This run uses the ASAP7 PDK with modified .lib files. The gates' delay, capacitance and power values were changed, so the results differ from those of the original ASAP7. The other PDK files (.lef, .gds, wire RC) are unchanged.

### src/rtl/sw_pkg.sv
// Shared types and constants for the multimode stopwatch: FSM state
// encoding, the four-digit BCD time record and the per-digit limits.
package sw_pkg;

   typedef enum logic [1:0] {
      ST_IDLE   = 2'd0,
      ST_RUN    = 2'd1,
      ST_PAUSED = 2'd2,
      ST_DONE   = 2'd3
   } sw_state_t;

   typedef struct packed {
      logic [3:0] min_tens;
      logic [3:0] min_ones;
      logic [3:0] sec_tens;
      logic [3:0] sec_ones;
   } bcd_time_t;

   localparam int DIGIT_MAX_ONES = 9;
   localparam int DIGIT_MAX_TENS = 5;

   // Out-of-range preset digits saturate at the digit's largest legal value.
   function automatic logic [3:0] clamp_digit(input logic [3:0] d, input logic [3:0] max);
      return (d > max) ? max : d;
   endfunction

endpackage

### src/rtl/bcd_digit_counter.sv
// One BCD digit with synchronous clear/load and an inc/dec step that wraps
// between 0 and MAX. carry/borrow are combinational so a chain of digits
// ripples a whole tick within one clock.
module bcd_digit_counter
   import sw_pkg::*;
#(
   parameter int MAX = DIGIT_MAX_ONES
) (
   input  logic       clk,
   input  logic       reset,
   input  logic       clear,
   input  logic       load,
   input  logic [3:0] load_val,
   input  logic       inc,
   input  logic       dec,
   output logic [3:0] value,
   output logic       carry,
   output logic       borrow
);

   localparam logic [3:0] MAX_V = 4'(MAX);

   // Digit register: clear beats load, load beats counting.
   always_ff @(posedge clk or posedge reset) begin
      if (reset)
         value <= 4'd0;
      else if (clear)
         value <= 4'd0;
      else if (load)
         value <= load_val;
      else if (inc)
         value <= (value == MAX_V) ? 4'd0 : value + 4'd1;
      else if (dec)
         value <= (value == 4'd0) ? MAX_V : value - 4'd1;
   end

   assign carry  = inc && (value == MAX_V);
   assign borrow = dec && (value == 4'd0);

endmodule

### src/rtl/multimode_stopwatch.sv
// MM:SS stopwatch counting up or down in BCD from a one-second prescaler.
// Optional lap register enabled by defining STOPWATCH_LAP_EN; without it
// lap is ignored and lap_bcd reads 0.
//
// state     | meaning
// ----------+-----------------------------------------------------------
// ST_IDLE   | stopped, time loadable, mode sampled on start
// ST_RUN    | prescaler running, time stepping once per tick
// ST_PAUSED | halted mid-count, prescaler phase retained for resume
// ST_DONE   | count-down reached 00:00; start ignored, load/clear exit
module multimode_stopwatch
   import sw_pkg::*;
#(
   parameter int TICK_DIV     = 100000000,
   parameter int MIN_TENS_MAX = 5
) (
   input  logic        clk,
   input  logic        reset,
   input  logic        start,
   input  logic        stop,
   input  logic        clear,
   input  logic        mode,
   input  logic        load,
   input  logic [15:0] preset_bcd,
   input  logic        lap,
   output logic [15:0] time_bcd,
   output logic [15:0] lap_bcd,
   output logic        running,
   output logic        tick,
   output logic        wrap,
   output logic        expired
);

   localparam int              PRESC_W    = $clog2(TICK_DIV);
   localparam logic [PRESC_W-1:0] PRESC_LAST = PRESC_W'(TICK_DIV - 1);
   localparam logic [3:0]      ONES_MAX   = 4'(DIGIT_MAX_ONES);
   localparam logic [3:0]      TENS_MAX   = 4'(DIGIT_MAX_TENS);
   localparam logic [3:0]      MT_MAX     = 4'(MIN_TENS_MAX);

   sw_state_t          state, state_nxt;
   logic [PRESC_W-1:0] presc, presc_nxt;
   logic               mode_q, mode_nxt;
   logic               tick_now, expire_now, load_ok, zero_eff;
   bcd_time_t          pre_raw, pre_clamp;

   logic [3:0] so, st, mo, mt;
   logic       c0, c1, c2, c3;
   logic       b0, b1, b2, mt_borrow_unused;
   logic       step_up, step_dn;

   assign pre_raw            = preset_bcd;
   assign pre_clamp.min_tens = clamp_digit(pre_raw.min_tens, MT_MAX);
   assign pre_clamp.min_ones = clamp_digit(pre_raw.min_ones, ONES_MAX);
   assign pre_clamp.sec_tens = clamp_digit(pre_raw.sec_tens, TENS_MAX);
   assign pre_clamp.sec_ones = clamp_digit(pre_raw.sec_ones, ONES_MAX);

   assign time_bcd = {mt, mo, st, so};

   // Next state, prescaler and captured mode; clear overrides everything,
   // then stop, then start. A tick that empties a count-down wins over stop.
   always_comb begin
      state_nxt  = state;
      presc_nxt  = presc;
      mode_nxt   = mode_q;
      expire_now = 1'b0;
      load_ok    = 1'b0;
      tick_now   = (state == ST_RUN) && (presc == PRESC_LAST) && !clear;
      zero_eff   = 1'b0;
      if (clear) begin
         state_nxt = ST_IDLE;
         presc_nxt = '0;
         mode_nxt  = 1'b0;
      end else begin
         load_ok  = load && (state != ST_RUN);
         zero_eff = load_ok ? (pre_clamp == '0) : (time_bcd == 16'h0000);
         case (state)
            ST_IDLE: begin
               if (!stop && start) begin
                  mode_nxt  = mode;
                  presc_nxt = '0;
                  if (mode && zero_eff) begin
                     state_nxt  = ST_DONE;
                     expire_now = 1'b1;
                  end else begin
                     state_nxt = ST_RUN;
                  end
               end
            end
            ST_RUN: begin
               presc_nxt = tick_now ? '0 : presc + 1'b1;
               if (tick_now && mode_q && (time_bcd == 16'h0001)) begin
                  state_nxt  = ST_DONE;
                  expire_now = 1'b1;
               end else if (stop) begin
                  state_nxt = ST_PAUSED;
               end
            end
            ST_PAUSED: begin
               if (!stop && start) begin
                  if (mode_q && zero_eff) begin
                     state_nxt  = ST_DONE;
                     expire_now = 1'b1;
                  end else begin
                     state_nxt = ST_RUN;
                  end
               end
            end
            ST_DONE: begin
               if (load_ok)
                  state_nxt = ST_IDLE;
            end
            default: state_nxt = ST_IDLE;
         endcase
      end
   end

   // State register and registered status/pulse outputs.
   always_ff @(posedge clk or posedge reset) begin
      if (reset) begin
         state   <= ST_IDLE;
         presc   <= '0;
         mode_q  <= 1'b0;
         running <= 1'b0;
         tick    <= 1'b0;
         wrap    <= 1'b0;
         expired <= 1'b0;
      end else begin
         state   <= state_nxt;
         presc   <= presc_nxt;
         mode_q  <= mode_nxt;
         running <= (state_nxt == ST_RUN);
         tick    <= tick_now;
         wrap    <= c3;
         expired <= expire_now;
      end
   end

   assign step_up = tick_now && !mode_q;
   assign step_dn = tick_now &&  mode_q;

   bcd_digit_counter #(.MAX(DIGIT_MAX_ONES)) u_sec_ones (
      .clk(clk), .reset(reset), .clear(clear), .load(load_ok),
      .load_val(pre_clamp.sec_ones), .inc(step_up), .dec(step_dn),
      .value(so), .carry(c0), .borrow(b0)
   );

   bcd_digit_counter #(.MAX(DIGIT_MAX_TENS)) u_sec_tens (
      .clk(clk), .reset(reset), .clear(clear), .load(load_ok),
      .load_val(pre_clamp.sec_tens), .inc(c0), .dec(b0),
      .value(st), .carry(c1), .borrow(b1)
   );

   bcd_digit_counter #(.MAX(DIGIT_MAX_ONES)) u_min_ones (
      .clk(clk), .reset(reset), .clear(clear), .load(load_ok),
      .load_val(pre_clamp.min_ones), .inc(c1), .dec(b1),
      .value(mo), .carry(c2), .borrow(b2)
   );

   bcd_digit_counter #(.MAX(MIN_TENS_MAX)) u_min_tens (
      .clk(clk), .reset(reset), .clear(clear), .load(load_ok),
      .load_val(pre_clamp.min_tens), .inc(c2), .dec(b2),
      .value(mt), .carry(c3), .borrow(mt_borrow_unused)
   );

`ifdef STOPWATCH_LAP_EN
   // Lap capture reads the registered time, so a lap on a tick cycle
   // records the value from before that tick.
   always_ff @(posedge clk or posedge reset) begin
      if (reset)
         lap_bcd <= 16'h0000;
      else if (clear)
         lap_bcd <= 16'h0000;
      else if (lap && (state != ST_IDLE))
         lap_bcd <= time_bcd;
   end
`else
   logic lap_unused;
   assign lap_unused = lap;
   assign lap_bcd    = 16'h0000;
`endif

endmodule

### config.mk
export PLATFORM = asap7
export DESIGN_NAME = multimode_stopwatch
export DESIGN_NICKNAME = d
export VERILOG_FILES = /design/src/rtl/sw_pkg.sv /design/src/rtl/bcd_digit_counter.sv /design/src/rtl/multimode_stopwatch.sv
export SDC_FILE = /design/constraint.sdc
export NUM_CORES = 1
export LEC_CHECK = 0
export BUFFER_PORTS_ARGS = -buffer_cell BUFx3_ASAP7_75t_R
export CAP_MARGIN = 40
export CORE_MARGIN = 1
export CORE_UTILIZATION = 52
export CORNER = TC
export DETAILED_ROUTE_END_ITERATION = 6
export PLACE_DENSITY = 0.75
export SLEW_MARGIN = 20
export SYNTH_ARGS = -nofsm -noshare
export SYNTH_HDL_FRONTEND = slang
export SYNTH_SLANG_ARGS = --single-unit
export TC_NLDM_LIB_FILES = /design/modified/asap7sc7p5t_AO_RVT_TT_nldm_211120.lib /design/modified/asap7sc7p5t_INVBUF_RVT_TT_nldm_220122.lib /design/modified/asap7sc7p5t_OA_RVT_TT_nldm_211120.lib /design/modified/asap7sc7p5t_SIMPLE_RVT_TT_nldm_211120.lib /design/modified/asap7sc7p5t_SEQ_RVT_TT_nldm_220123.lib
### constraint.sdc
# times in ps, capacitances in fF
create_clock -name clk -period 730 [get_ports clk]
set_input_delay 109.5 -clock clk [delete_from_list [all_inputs] [get_ports clk]]
set_output_delay 109.5 -clock clk [all_outputs]
set_load 2 [all_outputs]
### asap7_excerpts/config.mk
# Some lines of asap7/config.mk
# A value set with ?= is a default, which the design's own settings replace.
export DONT_USE_CELLS          = *x1p*_ASAP7* *xp*_ASAP7*
export DONT_USE_CELLS          += SDF* ICG*
export IO_PLACER_H             ?= M4
export IO_PLACER_V             ?= M5
export MIN_ROUTING_LAYER       ?= M2
export MIN_CLK_ROUTING_LAYER   ?= M4
export MAX_ROUTING_LAYER       ?= M7
### asap7_excerpts/tech.lef
# Some lines of asap7/lef/asap7_tech_1x_201209.lef
LAYER M1
  TYPE ROUTING ;
  DIRECTION VERTICAL ;
  PITCH 0.036 ;
  WIDTH 0.018 ;
END M1
LAYER M2
  TYPE ROUTING ;
  DIRECTION HORIZONTAL ;
  WIDTH 0.018 ;
  PITCH 0.045 0.036 ;
END M2
LAYER M3
  TYPE ROUTING ;
  DIRECTION VERTICAL ;
  PITCH 0.036 ;
  WIDTH 0.018 ;
END M3
LAYER M4
  TYPE ROUTING ;
  DIRECTION HORIZONTAL ;
  PITCH 0.048 ;
  WIDTH 0.024 ;
END M4
LAYER M5
  TYPE ROUTING ;
  DIRECTION VERTICAL ;
  PITCH 0.048 ;
  WIDTH 0.024 ;
END M5
LAYER M6
  TYPE ROUTING ;
  DIRECTION HORIZONTAL ;
  PITCH 0.064 ;
  WIDTH 0.032 ;
END M6
LAYER M7
  TYPE ROUTING ;
  DIRECTION VERTICAL ;
  PITCH 0.064 ;
  WIDTH 0.032 ;
  TYPE ROUTING ;
  DIRECTION VERTICAL ;
END M7
# Some lines of asap7/lef/asap7sc7p5t_28_R_1x_220121a.lef
SITE asap7sc7p5t
  CLASS CORE ;
  SIZE 0.054 BY 0.270 ;
END asap7sc7p5t
### asap7_excerpts/setRC.tcl
# Some lines of asap7/setRC.tcl
# Resistance in kohm and capacitance in fF, per um of wire. Final timing uses extracted values instead.
set_layer_rc -layer M2 -resistance 4.62311E-02 -capacitance 1.84542E-01
set_layer_rc -layer M3 -resistance 3.63251E-02 -capacitance 1.53955E-01
set_layer_rc -layer M4 -resistance 2.03083E-02 -capacitance 1.89434E-01
set_layer_rc -layer M5 -resistance 1.93005E-02 -capacitance 1.71593E-01
set_layer_rc -layer M6 -resistance 1.18619E-02 -capacitance 1.76146E-01
set_layer_rc -layer M7 -resistance 1.25311E-02 -capacitance 1.47030E-01
set_wire_rc -signal -resistance 3.23151E-02 -capacitance 1.73323E-01
set_wire_rc -clock -resistance 5.13971E-02 -capacitance 1.44549E-01
### asap7_excerpts/modified/cells.lib
/* modified .lib: these are not the original PDK's values */
/* Excerpt of the modified library that the flow read. Cells: for some kinds of gate, the type with
   the most instances after synthesis of the first run. Some cells of the worst setup path after
   layout of the first run are included. Delay tables are given for some arcs of that path, cut to
   the rows and columns near its slews and loads. Of an arc's conditions, only those that set its
   delay on the path are kept. Further tables are examples, with their first few index points only.
   All files have the units and conditions of the first. Other cells, attributes and tables are
   omitted. */
/* /design/modified/asap7sc7p5t_AO_RVT_TT_nldm_211120.lib (modified) */
library (asap7sc7p5t_AO_RVT_TT_nldm_211120) {
  delay_model : table_lookup;
  capacitive_load_unit (1,ff);
  leakage_power_unit : "1pW";
  time_unit : "1ps";
  voltage_unit : "1V";
  nom_voltage : 0.7;
  lu_table_template (delay_template_7x7_x1) {
    variable_1 : input_net_transition;
    variable_2 : total_output_net_capacitance;
  }
  power_lut_template (power_template_7x7_x1) {
    variable_1 : input_transition_time;
    variable_2 : total_output_net_capacitance;
  }
  cell (AO21x1_ASAP7_75t_R) {
    area : 0.08748;
    leakage_power () {
      value : 137.106;
    }
    pin (Y) {
      direction : output;
      function : "(A1 * A2) + (B)";
      max_capacitance : 46.08;
      timing () {
        related_pin : "A2";
        timing_sense : positive_unate;
        timing_type : combinational;
        cell_rise (delay_template_7x7_x1) {
          index_1 ("80, 160");
          index_2 ("0.72, 1.44");
          values ( \
            "48.3367, 53.7029", \
            "59.7569, 65.3052" \
          );
        }
      }
      internal_power () {
        related_pin : "B";
        when : "(!A1 * !A2)";
        rise_power (power_template_7x7_x1) {
          index_1 ("5, 10");
          index_2 ("0.72, 1.44, 2.88");
          values ( \
            "0.107136, 0.111434, 0.114952", \
            "0.102727, 0.106781, 0.110429" \
          );
        }
      }
    }
    pin (A1) {
      direction : input;
      capacitance : 0.550465;
    }
    pin (A2) {
      direction : input;
      capacitance : 0.56432;
    }
    pin (B) {
      direction : input;
      capacitance : 0.56503;
    }
  }
}
/* /design/modified/asap7sc7p5t_INVBUF_RVT_TT_nldm_220122.lib (modified) */
library (asap7sc7p5t_INVBUF_RVT_TT_nldm_211120) {
  lu_table_template (delay_template_7x7_x1) {
    variable_1 : input_net_transition;
    variable_2 : total_output_net_capacitance;
  }
  cell (BUFx2_ASAP7_75t_R) {
    area : 0.0729;
    leakage_power () {
      value : 91.4054;
    }
    pin (Y) {
      direction : output;
      function : "A";
      max_capacitance : 92.16;
      timing () {
        related_pin : "A";
        timing_sense : positive_unate;
        timing_type : combinational;
        cell_rise (delay_template_7x7_x1) {
          index_1 ("5, 10, 20");
          index_2 ("1.44, 2.88, 5.76");
          values ( \
            "29.822, 35.6608, 46.1822", \
            "32.9525, 38.6685, 49.3828", \
            "38.6414, 44.3961, 54.8711" \
          );
        }
      }
    }
    pin (A) {
      direction : input;
      capacitance : 0.614421;
    }
  }
  cell (INVx1_ASAP7_75t_R) {
    area : 0.04374;
    leakage_power () {
      value : 32.23;
    }
    pin (Y) {
      direction : output;
      function : "!A";
      max_capacitance : 46.08;
      timing () {
        related_pin : "A";
        timing_sense : negative_unate;
        timing_type : combinational;
        cell_rise (delay_template_7x7_x1) {
          index_1 ("5, 10");
          index_2 ("0.72, 1.44");
          values ( \
            "7.39065, 10.5301", \
            "9.30832, 12.429" \
          );
        }
      }
    }
    pin (A) {
      direction : input;
      capacitance : 0.582732;
    }
  }
}
/* /design/modified/asap7sc7p5t_OA_RVT_TT_nldm_211120.lib (modified) */
library (asap7sc7p5t_OA_RVT_TT_nldm_211120) {
  lu_table_template (delay_template_7x7_x1) {
    variable_1 : input_net_transition;
    variable_2 : total_output_net_capacitance;
  }
  cell (OA211x2_ASAP7_75t_R) {
    area : 0.11664;
    pin (Y) {
      direction : output;
      function : "(A1 * B * C) + (A2 * B * C)";
      max_capacitance : 92.16;
      timing () {
        related_pin : "C";
        timing_sense : positive_unate;
        timing_type : combinational;
        when : "(A1 * !A2 * B)";
        cell_rise (delay_template_7x7_x1) {
          index_1 ("20, 40");
          index_2 ("1.44, 2.88");
          values ( \
            "41.9202, 47.681", \
            "46.4263, 52.209" \
          );
        }
      }
    }
    pin (A1) {
      direction : input;
      capacitance : 0.47833;
    }
    pin (A2) {
      direction : input;
      capacitance : 0.50657;
    }
    pin (B) {
      direction : input;
      capacitance : 0.385936;
    }
    pin (C) {
      direction : input;
      capacitance : 0.396365;
    }
  }
  cell (OA21x2_ASAP7_75t_R) {
    area : 0.10206;
    leakage_power () {
      value : 232.947;
    }
    pin (Y) {
      direction : output;
      function : "(A1 * B) + (A2 * B)";
      max_capacitance : 92.16;
    }
    pin (A1) {
      direction : input;
      capacitance : 0.54359;
    }
    pin (A2) {
      direction : input;
      capacitance : 0.573193;
    }
    pin (B) {
      direction : input;
      capacitance : 0.561201;
    }
  }
}
/* /design/modified/asap7sc7p5t_SIMPLE_RVT_TT_nldm_211120.lib (modified) */
library (asap7sc7p5t_SIMPLE_RVT_TT_nldm_211120) {
  lu_table_template (delay_template_7x7_x1) {
    variable_1 : input_net_transition;
    variable_2 : total_output_net_capacitance;
  }
  power_lut_template (power_template_7x7_x1) {
    variable_1 : input_transition_time;
    variable_2 : total_output_net_capacitance;
  }
  cell (AND3x1_ASAP7_75t_R) {
    area : 0.08748;
    leakage_power () {
      value : 63.4788;
    }
    pin (Y) {
      direction : output;
      function : "(A * B * C)";
      max_capacitance : 46.08;
      timing () {
        related_pin : "A";
        timing_sense : positive_unate;
        timing_type : combinational;
        cell_rise (delay_template_7x7_x1) {
          index_1 ("5, 10");
          index_2 ("0.72, 1.44, 2.88");
          values ( \
            "33.7309, 39.5558, 49.5175", \
            "35.7265, 41.6242, 51.4714" \
          );
        }
      }
    }
    pin (A) {
      direction : input;
      capacitance : 0.483599;
    }
    pin (B) {
      direction : input;
      capacitance : 0.453472;
    }
    pin (C) {
      direction : input;
      capacitance : 0.452878;
    }
  }
  cell (NAND2x1_ASAP7_75t_R) {
    area : 0.08748;
    leakage_power () {
      value : 58.3907;
    }
    pin (Y) {
      direction : output;
      function : "(!A) + (!B)";
      max_capacitance : 46.08;
      timing () {
        related_pin : "A";
        timing_sense : negative_unate;
        timing_type : combinational;
        cell_rise (delay_template_7x7_x1) {
          index_1 ("5, 10");
          index_2 ("0.72, 1.44, 2.88");
          values ( \
            "19.5089, 25.0816, 35.9509", \
            "22.7339, 28.4895, 39.3225" \
          );
        }
      }
    }
    pin (A) {
      direction : input;
      capacitance : 1.23773;
    }
    pin (B) {
      direction : input;
      capacitance : 1.23791;
    }
  }
  cell (NOR2x1_ASAP7_75t_R) {
    area : 0.08748;
    leakage_power () {
      value : 90.2691;
    }
    pin (Y) {
      direction : output;
      function : "(!A * !B)";
      max_capacitance : 46.08;
      timing () {
        related_pin : "B";
        timing_sense : negative_unate;
        timing_type : combinational;
        cell_rise (delay_template_7x7_x1) {
          index_1 ("80, 160, 320");
          index_2 ("0.72, 1.44, 2.88");
          values ( \
            "36.6166, 48.4987, 66.7935", \
            "46.4898, 62.342, 87.2388", \
            "58.7109, 79.2738, 112.623" \
          );
        }
      }
    }
    pin (A) {
      direction : input;
      capacitance : 1.00136;
    }
    pin (B) {
      direction : input;
      capacitance : 1.01718;
    }
  }
  cell (OR3x1_ASAP7_75t_R) {
    area : 0.08748;
    leakage_power () {
      value : 80.0171;
    }
    pin (Y) {
      direction : output;
      function : "(A) + (B) + (C)";
      max_capacitance : 46.08;
      internal_power () {
        related_pin : "C";
        rise_power (power_template_7x7_x1) {
          index_1 ("5, 10, 20");
          index_2 ("0.72, 1.44, 2.88");
          values ( \
            "0.109156, 0.113723, 0.117664", \
            "0.105132, 0.109614, 0.114269", \
            "0.100943, 0.104447, 0.108277" \
          );
        }
      }
    }
    pin (A) {
      direction : input;
      capacitance : 0.550103;
    }
    pin (B) {
      direction : input;
      capacitance : 0.514348;
    }
    pin (C) {
      direction : input;
      capacitance : 0.514614;
    }
  }
  cell (OR4x1_ASAP7_75t_R) {
    area : 0.10206;
    pin (Y) {
      direction : output;
      function : "(A) + (B) + (C) + (D)";
      max_capacitance : 46.08;
      timing () {
        related_pin : "D";
        timing_sense : positive_unate;
        timing_type : combinational;
        cell_fall (delay_template_7x7_x1) {
          index_1 ("20, 40");
          index_2 ("5.76, 11.52, 23.04");
          values ( \
            "85.7788, 113.372, 166.159", \
            "90.4877, 118.074, 170.855" \
          );
        }
      }
    }
    pin (A) {
      direction : input;
      capacitance : 0.554443;
    }
    pin (B) {
      direction : input;
      capacitance : 0.513225;
    }
    pin (C) {
      direction : input;
      capacitance : 0.509433;
    }
    pin (D) {
      direction : input;
      capacitance : 0.527526;
    }
  }
  cell (OR4x2_ASAP7_75t_R) {
    area : 0.11664;
    pin (Y) {
      direction : output;
      function : "(A) + (B) + (C) + (D)";
      max_capacitance : 92.16;
      timing () {
        related_pin : "C";
        timing_sense : positive_unate;
        timing_type : combinational;
        cell_fall (delay_template_7x7_x1) {
          index_1 ("40, 80");
          index_2 ("1.44, 2.88");
          values ( \
            "72.3713, 78.9586", \
            "82.09, 88.8979" \
          );
        }
      }
    }
    pin (A) {
      direction : input;
      capacitance : 0.552654;
    }
    pin (B) {
      direction : input;
      capacitance : 0.512967;
    }
    pin (C) {
      direction : input;
      capacitance : 0.509941;
    }
    pin (D) {
      direction : input;
      capacitance : 0.526136;
    }
  }
  cell (OR5x1_ASAP7_75t_R) {
    area : 0.11664;
    pin (Y) {
      direction : output;
      function : "(A) + (B) + (C) + (D) + (E)";
      max_capacitance : 46.08;
      timing () {
        related_pin : "E";
        timing_sense : positive_unate;
        timing_type : combinational;
        cell_fall (delay_template_7x7_x1) {
          index_1 ("20, 40");
          index_2 ("0.72, 1.44, 2.88");
          values ( \
            "67.7807, 74.1173, 84.3091", \
            "72.3036, 78.6593, 88.8367" \
          );
        }
      }
    }
    pin (A) {
      direction : input;
      capacitance : 0.480495;
    }
    pin (B) {
      direction : input;
      capacitance : 0.43679;
    }
    pin (C) {
      direction : input;
      capacitance : 0.435246;
    }
    pin (D) {
      direction : input;
      capacitance : 0.435831;
    }
    pin (E) {
      direction : input;
      capacitance : 0.470528;
    }
  }
  cell (TIEHIx1_ASAP7_75t_R) {
    area : 0.04374;
    leakage_power () {
      value : 0.824223;
    }
    pin (H) {
      direction : output;
      function : "1";
    }
  }
  cell (XOR2x2_ASAP7_75t_R) {
    area : 0.16038;
    leakage_power () {
      value : 203.401;
    }
    pin (Y) {
      direction : output;
      function : "(A * !B) + (!A * B)";
      max_capacitance : 92.16;
      timing () {
        related_pin : "A";
        timing_sense : positive_unate;
        timing_type : combinational;
        when : "!B";
        cell_rise (delay_template_7x7_x1) {
          index_1 ("5, 10, 20");
          index_2 ("1.44, 2.88, 5.76");
          values ( \
            "34.492, 40.3417, 50.3671", \
            "36.2983, 42.1439, 52.1692", \
            "39.6475, 45.4659, 55.4562" \
          );
        }
      }
    }
    pin (A) {
      direction : input;
      capacitance : 0.893212;
    }
    pin (B) {
      direction : input;
      capacitance : 0.94287;
    }
  }
}
/* /design/modified/asap7sc7p5t_SEQ_RVT_TT_nldm_220123.lib (modified) */
library (asap7sc7p5t_SEQ_RVT_TT_nldm_220123) {
  lu_table_template (delay_template_7x7) {
    variable_1 : input_net_transition;
    variable_2 : total_output_net_capacitance;
  }
  power_lut_template (passive_power_template_7x1) {
    variable_1 : input_transition_time;
  }
  cell (DFFASRHQNx1_ASAP7_75t_R) {
    area : 0.37908;
    leakage_power () {
      value : 369.35;
    }
    pin (QN) {
      direction : output;
      function : "IQN";
      max_capacitance : 46.08;
      timing () {
        related_pin : "CLK";
        timing_sense : non_unate;
        timing_type : rising_edge;
        cell_fall (delay_template_7x7) {
          index_1 ("40, 80, 160");
          index_2 ("2.88, 5.76, 11.52");
          values ( \
            "91.2295, 106.949, 132.264", \
            "100.848, 116.572, 141.891", \
            "113.963, 129.687, 154.985" \
          );
        }
      }
    }
    pin (CLK) {
      direction : input;
      capacitance : 0.393464;
      internal_power () {
        when : "(!D * !RESETN * !SETN * !QN)";
        rise_power (passive_power_template_7x1) {
          index_1 ("5, 10");
          values ( \
            "0.307066, 0.303724" \
          );
        }
      }
    }
    pin (D) {
      direction : input;
      capacitance : 0.477427;
    }
    pin (RESETN) {
      direction : input;
      capacitance : 0.628821;
    }
    pin (SETN) {
      direction : input;
      capacitance : 0.917532;
    }
    ff (IQN,IQNN) {
      clear : "!SETN";
      clocked_on : "CLK";
      next_state : "!D";
      preset : "!RESETN";
    }
  }
}
The following results are with the modified .lib, not the original.
# Yosys cells after proc, flatten, opt, wreduce, memory -nomap -nowiden
# Index checks and enable logic that the tools add are counted.
# op_classes
addsub	9
magnitude_cmp	4
eq_ne	12
muxes	53
reduce_logical	35
# op_table
op	count
4-bit 2-to-1 mux	28
27-bit 2-to-1 mux	3
27-bit one-hot mux with 2 select lines	1
16-bit logical NOT	2
27-bit by 1-bit adder with 27-bit output, second input constant	1
27-bit equality test, second input constant	1
4-bit by 1-bit adder with 4-bit output, second input constant	4
16-bit by 1-bit equality test with 1-bit output, second input constant	1
1-bit logical AND	16
4-bit logical NOT	4
2-bit 2-to-1 mux	8
4-bit nonzero test	4
4-bit by 1-bit subtractor with 4-bit output, second input constant	4
1-bit 2-to-1 mux	11
4-bit by 3-bit equality test with 1-bit output, second input constant	2
4-bit equality test, second input constant	2
4-bit by 3-bit greater-than comparator with 1-bit output, second input constant	2
4-bit greater-than comparator, second input constant	2
2-bit one-hot mux with 4 select lines	1
2-bit by 1-bit equality test with 1-bit output, second input constant	2
2-bit equality test, second input constant	2
2-bit AND reduction	2
2-bit nonzero test	2
1-bit logical NOT	3
other kinds (5)	5
# totals
register_bits	50
input_bits	24

# Depth between registers and ports, before layout
# Gate-level depths: netlist of the first run.
# logic_depth
word_depth	11
depth_mapped	10
mapped_depth_nobuf	7

# By module
# From an unflattened synthesis of the first run, not the netlist that was laid out.
# unflattened
hier_cells	430
area_unflattened_um2	55.389
# by_module_without_submodules
module	instances	cells_per_inst	area_each_um2	seq_area_each_um2
multimode_stopwatch	1	246	33.286	12.889
bcd_digit_counter (u_min_ones ...)	2	50	5.817	1.516
bcd_digit_counter (u_min_tens ...)	2	42	5.234	1.516

# Worst setup path before layout of the first run
# No wires, ideal clock.
# synth_path
path_kind	flip-flop to flip-flop
startpoint	register presc[0]
endpoint	register u_min_ones.value[1]
setup_ps	32.0
arrival_ps	517.7
t_required_ps	698.0
slack_ps	180.3
stages_incl_launch_ff	10
path_cell_list	DFFASRHQNx1 > OR4x2 > OR2x2 > OR5x1 > BUFx6f > OR4x1 > AND3x2 > BUFx6f > AO21x1 > AOI21x1
# synth_between
elab_chain_cells	9
elab_cells_between_ends	13
cone_classes	1 x eq/ne; 3 x mux; 9 x reduce/logical
# synth_lines
element	line_no	rtl
start: declaration	multimode_stopwatch.sv:41	logic [PRESC_W-1:0] presc, presc_nxt;
start signal: assignment	multimode_stopwatch.sv:129	presc <= presc_nxt;
27-bit equality test (*)	multimode_stopwatch.sv:67	tick_now = (state == ST_RUN) && (presc == PRESC_LAST) && !clear;
1-bit logical AND (*) (2 in series)	multimode_stopwatch.sv:67	
1-bit logical AND	multimode_stopwatch.sv:138	assign step_up = tick_now && !mode_q;
1-bit logical AND (2 in series)	bcd_digit_counter.sv:37	assign carry = inc && (value == MAX_V);
4-bit 2-to-1 mux	bcd_digit_counter.sv:31	else if (inc)
4-bit 2-to-1 mux	bcd_digit_counter.sv:29	else if (load)
4-bit 2-to-1 mux	bcd_digit_counter.sv:27	else if (clear)
end signal: assignment	bcd_digit_counter.sv:30	value <= load_val;
end signal: assignment	bcd_digit_counter.sv:32	value <= (value == MAX_V) ? 4'd0 : value + 4'd1;
end signal: assignment	bcd_digit_counter.sv:34	value <= (value == 4'd0) ? MAX_V : value - 4'd1;
end: declaration	bcd_digit_counter.sv:16	output logic [3:0] value,
# Mark *: on every way between the ends. The rest lies on a longest branch, timed or not.
# A chain may end at the register's enable or synchronous reset.

# Worst setup path in the final report of the first run
# layout_path
startpoint	register presc[20]
endpoint	register u_sec_ones.value[2]
# layout_between
elab_chain_cells	7
elab_cells_between_ends	9
cone_classes	1 x eq/ne; 3 x mux; 5 x reduce/logical
# layout_lines
element	line_no
27-bit equality test (*)	multimode_stopwatch.sv:67
1-bit logical AND (*) (2 in series)	multimode_stopwatch.sv:67
1-bit logical AND	multimode_stopwatch.sv:138
4-bit 2-to-1 mux	bcd_digit_counter.sv:31
4-bit 2-to-1 mux	bcd_digit_counter.sv:29
4-bit 2-to-1 mux	bcd_digit_counter.sv:27
end signal: assignment	bcd_digit_counter.sv:30
end signal: assignment	bcd_digit_counter.sv:32
end signal: assignment	bcd_digit_counter.sv:34
end: declaration	bcd_digit_counter.sv:16
# Marked as above.

# Use of the excerpt's cells after synthesis of the first run
# synth_cell_usage
cell_type	count	total_area_um2
DFFASRHQNx1	50	18.954
INVx1	43	1.881
AO21x1	30	2.624
OR3x1	29	2.537
AND3x1	28	2.449
BUFx2	27	1.968
OR4x1	24	2.449
OA21x2	18	1.837
NAND2x1	16	1.400
OA211x2	15	1.750
OR5x1	15	1.750
NOR2x1	15	1.312
XOR2x2	9	1.443
OR4x2	4	0.467
TIEHIx1	1	0.044
types not in the excerpt (25)	109	12.422
all cells	433	55.287

# Cell delays on the worst setup path of the routed design of the first run
# Loads are pin plus wire capacitance. Wire resistance can move a delay away from a plain table lookup.
# layout_launch
path_kind	flip-flop to flip-flop
launch_clock_arrival_ps	110.2
# layout_arcs
cell_type	pins	edge_in_out	input_wire_delay_ps	in_slew_ps	fanout	output_load_fF	arc_delay_ps	out_arrival_ps
DFFASRHQNx1	CLK->QN	rise->fall	0.0	79.8	6	4.37	108.7	218.9
OR4x2	C->Y	fall->fall	0.4	58.5	4	2.79	83.1	302.4
OR5x1	E->Y	fall->fall	0.2	31.8	2	1.33	75.8	378.3
OR4x1	D->Y	fall->fall	0.1	29.3	20	17.03	136.9	515.3
NOR2x1	B->Y	fall->rise	4.2	184.4	4	2.68	87.3	606.9
AO21x1	A2->Y	rise->rise	0.1	114.4	1	0.50	51.6	658.6
AO221x1	A2->Y	rise->rise	0.0	18.2	1	0.60	44.7	703.4
OA211x2	C->Y	rise->rise	0.1	24.3	1	0.52	39.2	742.6
# layout_path_end
arrival_ps	742.7
t_required_ps	816.1
slack_ps	73.5

The following results are with the modified .lib, not the original.
==> results.py, run 1 <==
metrics = {
    "outcome": {
        "status": "finished, final reports clean",
    },
    "layout": {
        "antenna_cells": 0,
        "layout_common_cells": "DFFASRHQNx1 (50), TIEHIx1 (50), BUFx3 (43)",
        "final.fill_count": 595,
        "area_delta_synth_final_pct": 11.13,
        "drive_gt1_share_pct": 29.16,
        "final_nets": 534,
        "final_util_pct": 59.94,
    },
    "die": {
        "die_h_um": 12.31,
        "fp.dieW_um": 12.31,
        "die-area_um2": 151.6,
        "io_pins": 60,
        "row_count": 37,
        "start_util_pct": 53.94,
        "coreArea_um2": 102.5,
    },
    "global_routing": {
        "overflow": 0,
        "grt_use_m2_pct": 20.40,
        "grt_use_total_pct": 9.101,
        "grt_pass1_vias": 3976,
        "grt_first_pass_wirelength_mm": 1.816,
        "m3_usage_pct": 18.93,
        "grt_max_degree": 51,
        "busiest_layer": "M2",
        "grt_use_m4_pct": 2.154,
    },
    "clock_network": {
        "cts_tree": "built",
        "cts_resized": 0,
        "cts-root-buf": "BUFx2",
        "insertion_delay_ps": 110,
        "postCtsSetupRepairBufs": 0,
        "cts-buffers-inserted": 5,
        "clkTransAtPathRegs_ps": 80,
        "clock_sinks": 50,
        "ctsLongestPathBuffers": 2,
        "hold_buffers": 0,
        "htreeDepth": 2,
    },
    "sta": {
        "fin_setup_tns_ps": 0,
        "skew_ps": 12.84,
        "worst_slew_margin_rel_pct": 28.51,
        "fin_crit_sh_pct": 89.94,
        "final_max_slew_viol_count": 0,
        "layout_min_cycle_time_ps": 656.5,
        "worst_slew_pin_slew_ps": 228.8,
        "hold_violations": 0,
        "rsz0062_at_grt": "false",
        "fmax_mhz": 1523,
        "setup_viol": 0,
    },
    "placed_design": {
        "io_buffers": 42,
        "post-dp-hpwl_um": 832.2,
        "place_congestion": 0.5645,
    },
    "routing": {
        "drtIter0Drc": 93,
        "ant_nets": 0,
        "drt-total-wl_mm": 1.119,
        "via_per_inst": 7.359,
        "wl_per_cell_um": 1.913,
        "drt_first_pass_iters": 4,
        "drcViolationCount": 0,
        "vias": 4305,
    },
    "critical_path": {
        "max_stage_delay_ps": 137,
        "reg2reg_from": "presc[20]",
        "path_cells": "OR4x2 > OR5x1 > OR4x1 > NOR2x1 > AO21x1 > AO221x1 > OA211x2",
        "r2r_cells": 7,
        "regToRegEndpoint": "u_sec_ones.value[2]",
        "cp_max_fo": 20,
        "required_ps": 816,
        "cp-end-kind": "flip-flop",
        "path_class": "flip-flop to flip-flop",
        "ff2ff_setup_slack_ps": 73,
        "startpoint_type": "flip-flop",
        "cpMaxStageDelayCell": "OR4x1",
        "worst_ep_arrival_time_ps": 743,
    },
    "pwr": {
        "p_switching_uw": 62.78,
        "power-per-cell-area_nw_per_um2": 2700,
        "p_int_uw": 103.0,
        "p_comb_share_pct": 35.8,
        "p_seq_share_pct": 41.4,
        "switching_share_pct": 37.85,
        "p_leak_nw": 41.08,
        "peakVddDrop_mv": 1.211,
        "pwr-share-clk_pct": 22.8,
    },
    "flow_run": {
        "maxCapViolCount": 0,
    },
    "synthesis": {
        "ys_ff_latch": 50,
        "yosysWarnings": 1,
        "postSynthAreaPerCell_um2": 0.1277,
        "synthesis.area_um2": 55.29,
        "ys_seq_area_share_pct": 34.28,
        "synth.distinct_cells": 40,
        "synth_cells": 433,
    },
    "hold_path": {
        "hold_class": "input pin to async pin",
    },
}
-- area by class of cell --
type | instances | area (µm²) | share of cell area [%]
Clock inverter | 3 | 0.2770 | 0.4509
Tap cell | 74 | 2.158 | 3.512
Multi-Input combinational cell | 297 | 30.75 | 50.05
Inverter | 46 | 2.143 | 3.488
Sequential cell | 50 | 18.95 | 30.85
Tie cell | 66 | 2.887 | 4.699
Timing Repair Buffer | 44 | 3.907 | 6.360
Clock buffer | 5 | 0.3645 | 0.5933
-- worst max-delay path by stage --
stage / start / endpoint / slack, ps / depth (start not counted)
5_1_grt: presc[20] / u_sec_ones.value[2] / 50 / 7
6_report: presc[20] / u_sec_ones.value[2] / 73 / 7
3_3_place_gp: presc[20] / u_sec_ones.value[2] / 94 / 7
4_1_cts: presc[20] / u_sec_ones.value[2] / 77 / 7
3_5_place_dp: presc[20] / u_sec_ones.value[2] / 92 / 7
2_1_floorplan: presc[0] / u_min_ones.value[1] / 180 / 9
-- layer usage --
layer,share of wire [%],wire length [µm],vias up
M7,0,0,-
M6,0,0,0
M5,3.8,42,0
M4,8.8,98,40
M3,51,566,272
M2,37,412,2378
M1,-,-,1615
-- synthesized netlist by cell type --
cell type,n,share of area (%)
AND2x2,22,3.5
AND3x1,28,4.4
AND3x2,1,0.18
AND4x1,8,1.5
AO211x2,1,0.42
AO21x1,30,4.7
AO21x2,1,0.18
AO221x1,4,1.1
AO22x1,2,0.47
AO31x2,1,0.42
AO32x1,3,0.63
AOI21x1,6,1.3
AOI22x1,2,0.53
BUFx2,27,3.6
BUFx3,2,0.32
BUFx4f,3,0.63
BUFx6f,6,1.6
DFFASRHQNx1,50,34
INVx1,43,3.4
INVx3,1,0.13
INVx4,2,0.32
NAND2x1,16,2.5
NAND3x1,1,0.29
NOR2x1,15,2.4
NOR3x1,1,0.29
OA211x2,15,3.2
OA21x2,18,3.3
OAI21x1,17,3.6
OAI22x1,2,0.53
OR2x2,13,2.1
OR3x1,29,4.6
OR3x2,1,0.18
OR4x1,24,4.4
OR4x2,4,0.84
OR5x1,15,3.2
TIEHIx1,1,0.079
TIELOx1,1,0.079
XNOR2x1,1,0.32
XNOR2x2,7,2.0
XOR2x2,9,2.6
-- metrics by stage --
step | area, µm² | instances | worst slack [ps] | hold slack (ps) | total power [mW]
final | 61.44 | 585 | 73.46 | 38.97 | 0.1659
after global routing | 61.44 | 585 | 49.94 | 33.77 | 0.1725
after CTS | 61.21 | 583 | 76.62 | 37.09 | 0.1658
after detailed placement | 60.57 | 575 | 92.13 | 96.48 | 0.1286
after global placement | 60.57 | 575 | 94.02 | 93.85 | 0.1278
after floorplan | 58.09 | 497 | 180.3 | 87.77 | 0.1190
-- power groups by stage --
| stage | sequential (mW) | combinational, mW | clock, mW |
|---|---|---|---|
| 2_1_floorplan | 0.0662 | 0.0528 | 0 |
| 3_3_place_gp | 0.0704 | 0.0574 | 0 |
| 3_5_place_dp | 0.0706 | 0.0579 | 0 |
| 4_1_cts | 0.0685 | 0.0582 | 0.0391 |
| 5_1_grt | 0.0692 | 0.0620 | 0.0413 |
| 6_report | 0.0687 | 0.0593 | 0.0379 |
-- cells by family (layout without fill, tap and decap cells) --
logic type             after synthesis  count (layout)  share of synthesized area (%)
XOR/XNOR                            17              17                          4.958
AO/OA/AOI/OAI                      102             102                          20.33
flip-flops                          50              50                          34.28
other                                2              66                         0.1582
buffers and inverters               84              98                          9.942
AND/OR/NAND/NOR                    178             178                          30.33
-- worst max-delay path: cells and delay by family, from the launching register on --
kind	cells	cell delay [ps]
simple gates	4	383
compound gates	3	136
flops	1	109
-- sequential cells by signal (all words and copies together) (netlist names) --
name	flops
u_sec_tens.value	4
u_min_tens.value	4
state	2
u_sec_ones.value	4
wrap	1
mode_q	1
u_min_ones.value	4
presc	27
running	1
tick	1
expired	1
Power figures use the tool's default switching activity.
==> inputs of run 2 (changes only) <==
--- a/config.mk
+++ b/config.mk
@@ -15,5 +15,7 @@
 export SLEW_MARGIN = 20
 export SYNTH_ARGS = -nofsm -noshare
 export SYNTH_HDL_FRONTEND = slang
+export SYNTH_HIERARCHICAL = 1
+export SYNTH_MINIMUM_KEEP_SIZE = 0
 export SYNTH_SLANG_ARGS = --single-unit
 export TC_NLDM_LIB_FILES = /design/modified/asap7sc7p5t_AO_RVT_TT_nldm_211120.lib /design/modified/asap7sc7p5t_INVBUF_RVT_TT_nldm_220122.lib /design/modified/asap7sc7p5t_OA_RVT_TT_nldm_211120.lib /design/modified/asap7sc7p5t_SIMPLE_RVT_TT_nldm_211120.lib /design/modified/asap7sc7p5t_SEQ_RVT_TT_nldm_220123.lib
The following results are with the modified .lib, not the original.
==> results.py, run 2 <==
metrics = {
    "placed_design": {
        "place_congestion": 0.5629,
        "post-place-ws_ps": 11.86,
        "io_buffers": 42,
        "post-dp-hpwl_um": 889.1,
    },
    "clock_network": {
        "clock_sinks": 50,
        "postCtsSetupRepairBufs": 0,
        "htreeDepth": 2,
        "cts-root-buf": "BUFx2",
        "cts_tree": "built",
        "clkTransAtPathRegs_ps": 73,
        "ctsLongestPathBuffers": 2,
        "insertion_delay_ps": 108,
        "hold_buffers": 0,
        "cts-buffers-inserted": 5,
        "cts_resized": 0,
    },
    "routing": {
        "drt-total-wl_mm": 1.130,
        "ant_nets": 0,
        "wl_per_cell_um": 1.877,
        "drtIter0Drc": 126,
        "vias": 4328,
        "drcViolationCount": 0,
        "drt_first_pass_iters": 4,
        "via_per_inst": 7.189,
    },
    "critical_path": {
        "cpMaxStageDelayCell": "DFFASRHQNx1",
        "path_cells": "OR4x1 > NOR2x1 > AND5x2 > AND2x2 > AND5x1 > AND5x1 > AND5x1 > OR4x2 > OA21x2 > AO21x1 > AO22x1",
        "path_class": "flip-flop to flip-flop",
        "regToRegEndpoint": "u_min_tens/value[0]",
        "crit_top_cell": "AND5x1",
        "ff2ff_setup_slack_ps": 18,
        "worst_ep_arrival_time_ps": 795,
        "reg2reg_from": "presc[5]",
        "max_stage_delay_ps": 97,
        "cp_max_fo": 6,
        "startpoint_type": "flip-flop",
        "required_ps": 812,
        "r2r_cells": 11,
        "cp-end-kind": "flip-flop",
    },
    "die": {
        "row_count": 37,
        "fp.dieW_um": 12.31,
        "die_h_um": 12.31,
        "coreArea_um2": 102.5,
        "start_util_pct": 53.93,
        "die-area_um2": 151.5,
        "io_pins": 60,
    },
    "layout": {
        "largest_register_ffs": 27,
        "final_nets": 552,
        "final_common_cell": "BUFx3",
        "antenna_cells": 0,
        "regMostFlops": "presc",
        "drive_gt1_share_pct": 32.95,
        "area_delta_synth_final_pct": 15.91,
        "layout_common_cells": "BUFx3 (59), INVx1 (55), DFFASRHQNx1 (50), TIEHIx1 (50), OR3x1 (31)",
    },
    "pwr": {
        "power_uw": 184.3,
        "peakVddDrop_mv": 1.333,
        "power-per-cell-area_nw_per_um2": 2877,
        "p_leak_nw": 43.18,
    },
    "sta": {
        "fin_setup_tns_ps": 0,
        "layout_min_cycle_time_ps": 712.2,
        "final_max_slew_viol_count": 0,
        "fin_ws_ps": 17.77,
        "worst_slew_margin_rel_pct": 43.06,
        "hold_violations": 0,
        "setup_viol": 0,
        "rsz0062_at_grt": "false",
        "skew_ps": 11.43,
        "worst_slew_pin_slew_ps": 182.2,
        "fmax_mhz": 1404,
        "fin_crit_sh_pct": 97.57,
    },
    "global_routing": {
        "grt_pass1_vias": 4023,
        "grt_first_pass_wirelength_mm": 1.842,
        "grt_use_total_pct": 9.199,
        "grt_max_degree": 35,
        "overflow": 0,
    },
    "synthesis": {
        "yosysWarnings": 36,
        "postSynthAreaPerCell_um2": 0.1288,
        "synth_cells": 429,
        "synthesis.area_um2": 55.27,
    },
    "hold_path": {
        "hold_class": "input pin to async pin",
    },
    "flow_run": {
        "maxCapViolCount": 0,
    },
    "outcome": {
        "status": "finished, final reports clean",
    },
}
-- run 2: cell types whose count changed in the layout (fill, tap and decap cells not counted), sizes merged, moves of 7 or more --
| cell | previous run | this run |
|---|---|---|
| BUF | 49 | 65 |
| OR4 | 28 | 21 |
| AO21 | 31 | 10 |
| NOR2 | 15 | 23 |
| INV | 49 | 63 |
| XOR2 | 9 | 17 |
| AND5 | 0 | 11 |
| OA211 | 15 | 22 |
| OA21 | 18 | 11 |
| NAND2 | 16 | 3 |
-- run 2: worst max-delay path, delay by kind of cell, from the launching register on --
family	cells	cell delay, ps
AND/OR/NAND/NOR	8	485
flip-flops	1	97
AO/OA/AOI/OAI	3	102
-- run 2: where the power goes --
part	switching (mW)	internal (mW)	leakage, nW	total (mW)
Clock	0.0241	0.0104	0.341	0.0345
Combinational	0.0362	0.0394	33.4	0.0757
Sequential	0.00993	0.0642	9.42	0.0741
Total	0.0703	0.114	43.2	0.184
-- run 2: worst max-delay path by stage --
stage / from / endpoint / slack (ps)
after global placement: clear / u_min_tens/value[0] / 19
after floorplan: presc[11] / u_min_tens/value[1] / 12
after detailed placement: clear / u_min_tens/value[0] / 12
final: presc[5] / u_min_tens/value[0] / 18
after CTS: presc[5] / u_min_tens/value[0] / 20
after global routing: presc[5] / u_min_tens/value[0] / 0.4
-- run 2: final cells by class --
type,instances,area [µm²]
tie,68,2.974
multi-input combinational,282,31.39
fill,596,38.43
sequential,50,18.95
timing repair buffer,60,5.307
inverter,61,2.756
clock inverter,2,0.1604
clock buffer,5,0.3645
tap,74,2.158
-- run 2: routing by layer --
layer | vias up | wire, µm | part of all wire [%] | global-route usage (%)
M6 | 0 | 0 | 0 | 0
M5 | 0 | 38 | 3.4 | 2.226
M1 | 1644 | - | - | -
M2 | 2361 | 416 | 37 | 21.08
M7 | - | 0 | 0 | 0
M3 | 270 | 576 | 51 | 19.26
M4 | 53 | 98 | 8.7 | 2.154
-- run 2: metrics by stage --
step	instances	cell area, µm²	hold slack [ps]	util (%)
6_report	602	64.06	9.382	62.50
5_1_grt	602	64.06	2.221	62.50
4_1_cts	602	64.06	7.331	62.50
3_5_place_dp	595	63.54	95.91	61.99
3_3_place_gp	595	63.54	93.66	61.99
2_1_floorplan	491	58.57	89.83	-
